==> src/rtl/alu_pkg.sv <==
// Shared definitions for the ALU command path: opcodes, result-mux width,
// the divide-by-zero result pattern and the sequencer state encoding.
package alu_pkg;

  localparam int NUM_SEL = 16;

  localparam logic [3:0] OP_ADD  = 4'd0;
  localparam logic [3:0] OP_SUB  = 4'd1;
  localparam logic [3:0] OP_MULT = 4'd2;
  localparam logic [3:0] OP_DIV  = 4'd3;
  localparam logic [3:0] OP_SLL  = 4'd4;
  localparam logic [3:0] OP_SRL  = 4'd5;
  localparam logic [3:0] OP_AND  = 4'd6;
  localparam logic [3:0] OP_OR   = 4'd7;
  localparam logic [3:0] OP_XOR  = 4'd8;
  localparam logic [3:0] OP_NOT  = 4'd9;
  localparam logic [3:0] OP_NAND = 4'd10;
  localparam logic [3:0] OP_NOR  = 4'd11;
  localparam logic [3:0] OP_LAST_LEGAL = 4'd11;

  localparam logic [31:0] DIV0_RESULT = 32'hFFFF_FFFF;

  typedef enum logic [1:0] {
    ST_IDLE  = 2'd0,
    ST_DRIVE = 2'd1,
    ST_RESP  = 2'd2
  } seq_state_e;

endpackage

==> src/rtl/alu_op_decoder.sv <==
// Combinational opcode decoder: one-hot result-mux select plus an error flag
// for reserved opcodes and divide-by-zero. The select is all-zero on error.
module alu_op_decoder
  import alu_pkg::*;
(
  input  logic [3:0]         op_i,
  input  logic [15:0]        b_i,
  output logic [NUM_SEL-1:0] sel_o,
  output logic               err_o
);

  assign err_o = (op_i > OP_LAST_LEGAL) || ((op_i == OP_DIV) && (b_i == 16'd0));

  always_comb begin
    // NOTE: default every always_comb output first so no path infers a latch.
    sel_o = '0;
    if (!err_o) sel_o[op_i] = 1'b1;
  end

endmodule

==> src/rtl/alu_cmd_sequencer.sv <==
// Command front-end for the combinational ALU: accepts a command, drives the
// operands and one-hot select for a settle window, then returns the result.
module alu_cmd_sequencer
  import alu_pkg::*;
#(
  parameter int SETTLE_CYCLES = 1
) (
  input  logic        clk,
  input  logic        rst_n,
  input  logic        cmd_valid,
  output logic        cmd_ready,
  input  logic [3:0]  cmd_op,
  input  logic [15:0] cmd_a,
  input  logic [15:0] cmd_b,
  output logic [15:0] alu_a,
  output logic [15:0] alu_b,
  output logic [15:0] alu_sel,
  input  logic [31:0] alu_result,
  input  logic        alu_overflow,
  output logic        rsp_valid,
  input  logic        rsp_ready,
  output logic [31:0] rsp_data,
  output logic [3:0]  rsp_op,
  output logic        rsp_ovf,
  output logic        rsp_err,
  output logic        busy
);

  localparam logic [3:0] SETTLE_LOAD = 4'(SETTLE_CYCLES - 1);

  seq_state_e         state_q;
  logic [3:0]         cnt_q;
  logic               err_q;
  logic               cmd_ready_q;
  logic               busy_q;
  logic [15:0]        alu_a_q;
  logic [15:0]        alu_b_q;
  logic [NUM_SEL-1:0] alu_sel_q;
  logic               rsp_valid_q;
  logic [31:0]        rsp_data_q;
  logic [3:0]         rsp_op_q;
  logic               rsp_ovf_q;
  logic               rsp_err_q;

  logic [NUM_SEL-1:0] dec_sel;
  logic               dec_err;
  logic [31:0]        rsp_data_d;
  logic               rsp_ovf_d;

  alu_op_decoder u_dec (
    .op_i  (cmd_op),
    .b_i   (cmd_b),
    .sel_o (dec_sel),
    .err_o (dec_err)
  );

  // rsp_op_q already holds the in-flight opcode while in DRIVE.
  always_comb begin
    rsp_data_d = alu_result;
    if (err_q) rsp_data_d = (rsp_op_q == OP_DIV) ? DIV0_RESULT : 32'd0;
    case (rsp_op_q)
      OP_ADD:  rsp_ovf_d = alu_overflow;
      OP_SUB:  rsp_ovf_d = (alu_a_q < alu_b_q);
      default: rsp_ovf_d = 1'b0;
    endcase
  end

  // NOTE: sequential state uses non-blocking assignments only, so every
  // register samples pre-edge values regardless of statement order.
  always_ff @(posedge clk or negedge rst_n) begin
    if (!rst_n) begin
      state_q     <= ST_IDLE;
      cnt_q       <= '0;
      err_q       <= 1'b0;
      cmd_ready_q <= 1'b1;
      busy_q      <= 1'b0;
      alu_a_q     <= '0;
      alu_b_q     <= '0;
      alu_sel_q   <= '0;
      rsp_valid_q <= 1'b0;
      rsp_data_q  <= '0;
      rsp_op_q    <= '0;
      rsp_ovf_q   <= 1'b0;
      rsp_err_q   <= 1'b0;
    end else begin
      case (state_q)
        ST_IDLE: begin
          if (cmd_valid) begin
            alu_a_q     <= cmd_a;
            alu_b_q     <= cmd_b;
            rsp_op_q    <= cmd_op;
            err_q       <= dec_err;
            alu_sel_q   <= dec_sel;
            cnt_q       <= SETTLE_LOAD;
            cmd_ready_q <= 1'b0;
            busy_q      <= 1'b1;
            state_q     <= ST_DRIVE;
          end
        end
        ST_DRIVE: begin
          if (cnt_q == 4'd0) begin
            rsp_data_q  <= rsp_data_d;
            rsp_ovf_q   <= rsp_ovf_d;
            rsp_err_q   <= err_q;
            alu_sel_q   <= '0;
            rsp_valid_q <= 1'b1;
            state_q     <= ST_RESP;
          end else begin
            cnt_q <= cnt_q - 4'd1;
          end
        end
        ST_RESP: begin
          if (rsp_ready) begin
            rsp_valid_q <= 1'b0;
            cmd_ready_q <= 1'b1;
            busy_q      <= 1'b0;
            state_q     <= ST_IDLE;
          end
        end
        default: state_q <= ST_IDLE;
      endcase
    end
  end

  assign cmd_ready = cmd_ready_q;
  assign busy      = busy_q;
  assign alu_a     = alu_a_q;
  assign alu_b     = alu_b_q;
  assign alu_sel   = alu_sel_q;
  assign rsp_valid = rsp_valid_q;
  assign rsp_data  = rsp_data_q;
  assign rsp_op    = rsp_op_q;
  assign rsp_ovf   = rsp_ovf_q;
  assign rsp_err   = rsp_err_q;

endmodule

==> config.mk <==
export PLATFORM = ihp-sg13g2
export DESIGN_NAME = alu_cmd_sequencer
export DESIGN_NICKNAME = d
export VERILOG_FILES = /design/src/rtl/alu_pkg.sv /design/src/rtl/alu_op_decoder.sv /design/src/rtl/alu_cmd_sequencer.sv
export SDC_FILE = /design/constraint.sdc
export NUM_CORES = 1
export LEC_CHECK = 0
export BUFFER_PORTS_ARGS = -buffer_cell sg13g2_buf_1
export CORE_MARGIN = 22
export CORE_UTILIZATION = 40
export CTS_BUF_LIST = sg13g2_buf_8 sg13g2_buf_16
export CTS_CLUSTER_DIAMETER = 60
export DETAILED_ROUTE_END_ITERATION = 12
export MAX_ROUTING_LAYER = Metal4
export PLACE_DENSITY = 0.76
export SYNTH_ARGS = -nofsm -noshare
export SYNTH_HDL_FRONTEND = slang
export SYNTH_SLANG_ARGS = --single-unit
export TNS_END_PERCENT = 20
==> constraint.sdc <==
create_clock -name clk -period 1.5 [get_ports clk]
set_clock_uncertainty 0.15 [all_clocks]
set_input_delay 0.15 -clock clk [delete_from_list [all_inputs] [get_ports clk]]
set_output_delay 0.15 -clock clk [all_outputs]
set_load 0.05 [all_outputs]
After elaboration in Yosys (flattened, before gate mapping)
Cells that the tools add are included.
{ "totals": {"input_bits": 73, "register_bits": 96, "out_inout_bits": 89} }
{ "classes": {"n_eq_ne": 9, "mux": 24, "n_addsub": 1, "order_cmp": 4, "n_reduce_logical": 17} }
{ "ops": {"columns": ["operator", "n"], "rows": [
  ["32-bit two-way mux", 2],
  ["16-bit two-way mux", 3],
  ["16-bit one-hot mux with 2 select lines", 1],
  ["16-bit zero test", 1],
  ["16-bit < comparator", 1],
  ["3-bit AND reduction", 5],
  ["4-bit by 2-bit == test with 1-bit output (second input constant)", 2],
  ["4-bit zero test", 2],
  ["4-bit two-way mux", 2],
  ["2-bit != test (second input constant)", 4],
  ["1-bit one-hot mux with 2 select lines", 4],
  ["4-bit one-hot mux with 2 select lines", 1],
  ["1-bit two-way mux", 6],
  ["2-bit two-way mux", 3],
  ["2-bit one-hot mux with 3 select lines", 1],
  ["2-bit nonzero test", 3],
  ["4-bit by 5-bit < comparator with 1-bit output (second input constant)", 1],
  ["1-bit demux with 4-bit select", 1],
  ["4-bit by 1-bit == test with 1-bit output (second input constant)", 1],
  ["4-bit by 1-bit greater-or-equal comparator with 1-bit output (second input constant)", 1],
  ["4-bit greater-than comparator (second input constant)", 1],
  ["2-bit AND reduction", 2],
  ["4-bit by 1-bit subtractor with 4-bit output (second input constant)", 1],
  ["2-bit by 1-bit == test with 1-bit output (second input constant)", 1],
  ["4 further kinds", 5]
]} }

Longest topological paths before layout
{ "depth": {"word_depth": 7, "depth_mapped": 7, "mapped_depth_nobuf": 6} }

By module
A second synthesis with hierarchy kept.
{ "hier_totals": {"cells_unflattened": 443, "hier_area_um2": 8012.9} }
{ "modules_own_cells": {"columns": ["module", "seq_area_each_um2", "area_each_um2", "instances", "cells_each"], "rows": [
  ["alu_cmd_sequencer", 4702.9, 7706.3, 1, 413],
  ["alu_op_decoder", 0.0, 306.6, 1, 30]
]} }

Worst setup path before layout
OpenSTA, ideal clock, no wires.
{ "synth_path": {"path_type": "reg-to-reg", "from": "register alu_b_q[9], in the netlist alu_b[9]", "to": "register rsp_ovf_q, in the netlist rsp_ovf", "synth_period_minus_slack_ps": 1329, "arrival_ps": 1055, "n_path_buf": 0, "setup_slack_ps": 171, "stages_incl_launch_ff": 7, "cell_sequence": "dfrbpq_1 -> xnor2_1 -> nand4_1 -> nor4_2 -> nand3b_1 -> o21ai_1 -> o21ai_1"} }
{ "synth_between": {"elab_chain_cells": 2} }
{ "synth_rtl": {"columns": ["item", "line", "source"], "rows": [
  ["start: declaration", "alu_cmd_sequencer.sv:37", "logic [15:0] alu_b_q;"],
  ["start signal: assignment", "alu_cmd_sequencer.sv:90", "alu_b_q <= cmd_b;"],
  ["16-bit < comparator", "alu_cmd_sequencer.sv:63", "OP_SUB: rsp_ovf_d = (alu_a_q < alu_b_q);"],
  ["1-bit one-hot mux with 2 select lines", "alu_cmd_sequencer.sv:61", "case (rsp_op_q)"],
  ["end signal: assignment", "alu_cmd_sequencer.sv:103", "rsp_ovf_q <= rsp_ovf_d;"],
  ["end: declaration", "alu_cmd_sequencer.sv:42", "logic rsp_ovf_q;"]
]} }
Every way passes these cells.
A chain may end at the register's enable or synchronous reset.

Worst setup path after layout
{ "layout_path": {"from": "register rsp_op_q[0], in the netlist rsp_op[0]", "to": "register rsp_data_q[29], in the netlist rsp_data[29]"} }
{ "layout_between": {"elab_chain_cells": 3} }
{ "layout_rtl": {"columns": ["item", "line", "source"], "rows": [
  ["start: declaration", "alu_cmd_sequencer.sv:41", "logic [3:0] rsp_op_q;"],
  ["start signal: assignment", "alu_cmd_sequencer.sv:91", "rsp_op_q <= cmd_op;"],
  ["4-bit by 2-bit == test with 1-bit output", "alu_cmd_sequencer.sv:60", "if (err_q) rsp_data_d = (rsp_op_q == OP_DIV) ? DIV0_RESULT : 32'd0;"],
  ["32-bit two-way mux (2 in series)", "alu_cmd_sequencer.sv:60", null],
  ["end signal: assignment", "alu_cmd_sequencer.sv:102", "rsp_data_q <= rsp_data_d;"],
  ["end: declaration", "alu_cmd_sequencer.sv:40", "logic [31:0] rsp_data_q;"]
]} }
Every way passes these cells.

==> results.txt <==
The mapped netlist covers 0.00767 mm^2. The initial DRC count came out at 228. The top achievable clock speed is 730 MHz.

Traced cell by cell, the critical path runs through nand2_1 > nor4_2 > buf_1 > a21oi_1 > o21ai_1. The via count of the first global-routing pass came out at 4201. The chip width is 183 um. The post-synthesis to final-layout area growth is 43.7%.

The count of buffers inserted at the top-level ports came out at 157. The max-slew headroom at the worst pin is 0.854. The number of vias after detailed routing is 4009. Buffers added to address setup during post-CTS repair amount to 0. Of all nets on the critical path, the largest fanout is 6.

The share of the yosys chip area belonging to registers is 0.587. The height of the die is 183 um. The clock root buffer is sg13g2_buf_8. The number of design rule violations left after detail routing came out at 0. The worst slack at placement came out at 0.209 ns. The final wirelength came out at 20.6 mm. The flow ran to the end, but the final reports show violations. No sink is reached through more buffers than the 2 on the longest clock path. For the pin with the worst max-slew slack, the measured transition is 0.365 ns. The worst path meets setup with 0.130 ns of slack.

The data required time of the worst path came out at 1.49 ns. By area the synthesized netlist is led by sg13g2_dfrbpq_1 59%, sg13g2_mux2_1 7.3%, sg13g2_o21ai_1 6.4%. The maximum cell stage delay along the critical path came out at 0.30 ns. In the final design database the tool counted 761 nets. CTS saw 92 sinks.

The worst setup path is of the reg -> reg kind. The number of antenna violations at the first check in global routing was 0. The share of post-route cells with drive strength above 1 is 0.0551. The total non-filler cell area in the finished layout is 0.0110 mm^2.

The number of warnings reported in the yosys synthesis log came out at 1. The min-delay analysis places its worst path in the category in -> async. The post-detailed-route via-to-cell ratio came out at 5.81. The remaining global-route overflow came out at 0. In this run, CTS created clock tree buffers numbering 17.

Setup repair after global routing left no endpoint under its margin. After routing, the total negative slack on setup checks comes to 0 ns. The number of max-fanout violations in the final report is 1. For the worst setup path, the data arrival time is 1.36 ns. The share of the synthesized area in the top cell type is 0.587. TritonCTS built the clock tree.

The cell count after synthesis came out at 407. The cell count after placement is 599. The leakage power total is 583 nW. The instance area after placement is 0.00911 mm^2. The clock-pin slew on the worst setup and hold paths came out at 0.03 ns.

The H-tree level count is 4. The number of diodes added for antenna fixing came out at 0. The effective utilization at floorplan is 0.408.

The detailed placement HPWL came out at 15.1 mm. The number of hold violations in the final report is 0. The shortest period the worst path allows came out at 1.37 ns. The number of slew-limit violations in the final report is 0. The final antenna-violating net count is 0. The total routing usage reported by global routing came out at 0.116. The count of maximum capacitance violations came out at 0. Dividing total power by cell area gives a power density of 1090 mW/mm^2.

The number of well taps came out at 0. The flop and latch count out of synthesis came out at 92. The area of the die is 0.0333 mm^2. The core box area is 0.0188 mm^2. The distinct cell type count of the synthesized netlist is 32. At the end of routability-driven placement, the weighted congestion stood at 0.767. The number of primary I/O pins came out at 162. The source-to-sink clock delay at the later pin of the worst-skew pair is 0.29 ns.

The biggest area contributor in the post-synthesis netlist is sg13g2_dfrbpq_1. The largest voltage drop on the vdd net came out at 10.6 mV. The number of placement rows is 36.

Before antenna repair, the detailed router went through 4 iterations. The average routed wire per standard cell is 29.8 um. The design draws 0.0120 W. The checks that failed: fanout limit. The number of setup violations in the final report is 0. The synthesized area divided by synthesized cell count is 18.9 um^2. The final worst-path cycle share came out at 0.913. The type of element capturing the critical path is a flip-flop. For this design, the slowest cell found on the critical path is sg13g2_nor4_2.

The kind of start point of the critical path is a flip-flop. The maximum number of pins on one net before global-route repair came out at 17. The number of cells in the finished layout apart from fillers is 690. The global-route wire length before repair is 31.2 mm. The number of fill cells in the layout came out at 936.
==> metrics by stage <==
step | hold slack [ns] | util
floorplan | 0.0811 | -
global placement | 0.120 | 0.484
detailed placement | 0.126 | 0.484
CTS | 0.0280 | 0.586
global route | 0.0497 | 0.586
finish | 0.0330 | 0.586
==> path summary, 6_finish.rpt <==
path                                  start            to  slack (ns)  cells past startpoint
min in group clk                rsp_data[3]   rsp_data[3]        0.13                      2
worst max-delay path              rsp_op[0]  rsp_data[29]        0.13                      5
max in group asynchronous             rst_n    alu_sel[6]        0.71                      3
worst max register to register    rsp_op[0]  rsp_data[29]        0.13                      5
worst min-delay path                  rst_n  rsp_data[31]        0.03                      1
worst min register to register  rsp_data[3]   rsp_data[3]        0.13                      2
==> cells in the mapped netlist <==
master,instances
sg13g2_dfrbpq_1,92
sg13g2_o21ai_1,54
sg13g2_nand2_1,51
sg13g2_a21oi_1,42
sg13g2_mux2_1,31
sg13g2_nand2b_1,19
sg13g2_nor3_1,17
sg13g2_inv_1,14
sg13g2_nor2_1,12
sg13g2_a21o_1,10
sg13g2_buf_1,10
sg13g2_buf_2,10
sg13g2_nor2b_1,7
sg13g2_nor4_1,6
sg13g2_nand3b_1,5
sg13g2_nand4_1,4
sg13g2_buf_4,3
sg13g2_xnor2_1,3
sg13g2_a22oi_1,2
sg13g2_nor4_2,2
sg13g2_or2_1,2
sg13g2_a21oi_2,1
sg13g2_a221oi_1,1
sg13g2_and2_1,1
sg13g2_and4_1,1
sg13g2_buf_16,1
sg13g2_buf_8,1
sg13g2_nand2b_2,1
sg13g2_nand3_1,1
sg13g2_nor2_2,1
sg13g2_nor2b_2,1
sg13g2_tielo,1
==> cell families after synthesis <==
logic type | synth area share
AOI/OAI and AO/OA | 0.137
xor gates and xnor gates | 0.00568
buffers and inverters | 0.0459
DFF | 0.587
muxes | 0.0733
other | 0.000946
and+or+nand+nor | 0.150
==> timing repair <==
item / in CTS / in global routing
resized for setup: 0 / 0
setup endpoints to repair: 0 / 0
hold buffers: 70 / 0
endpoints found under the hold margin: 75 / 0
==> power by group <==
group	internal, W	switching (W)	total [W]
clock network	0.00160	0.000746	0.00235
logic	0.00150	0.00301	0.00451
registers	0.00469	0.000497	0.00519
total	0.00779	0.00425	0.0120
==> sequential cells by signal, indices dropped and copies added (netlist names), 2 cells and up <==
| register | count |
|---|---|
| alu_a | 16 |
| alu_sel | 12 |
| state_q | 2 |
| cnt_q | 4 |
| rsp_op | 4 |
| alu_b | 16 |
| rsp_data | 32 |
==> cell usage in the layout (no fill, tap or decap), drive strengths merged, types with 10 or more instances in the layout <==
master       synthesis  layout
a21o                10      10
nand2               51      51
o21ai               54      54
a21oi               43      43
mux2                31      31
nor3                17      17
nor2                13      13
inv                 14      18
buf                 25     231
dlygate4sd3          0      70
dfrbpq              92      92
nand2b              20      20
==> metal layers <==
layer / up-vias / routed length, um / global-route usage
Metal5: - / 0 / -
Metal4: 0 / 530 / 0.00244
Metal3: 68 / 9440 / 0.132
Metal2: 1901 / 10600 / 0.209
Metal1: 2040 / - / -
==> critical path: cells and delay by family, from the launching register on <==
family / cells / cell delay [ns]
AND/OR/NAND/NOR: 2 / 0.40
flip-flops: 1 / 0.23
buffers and inverters: 1 / 0.22
AO/OA/AOI/OAI: 2 / 0.21
==> final cells by class <==
class	count	area, um^2	area share
clock inverter	4	21.8	0.00197
multi-input combinational	275	2810	0.255
timing repair buffer	284	2840	0.257
tie	4	29.0	0.00263
inverter	14	76.2	0.00691
clock buffer	17	749	0.0680
sequential	92	4510	0.409
(Power assumes the default switching activity.)
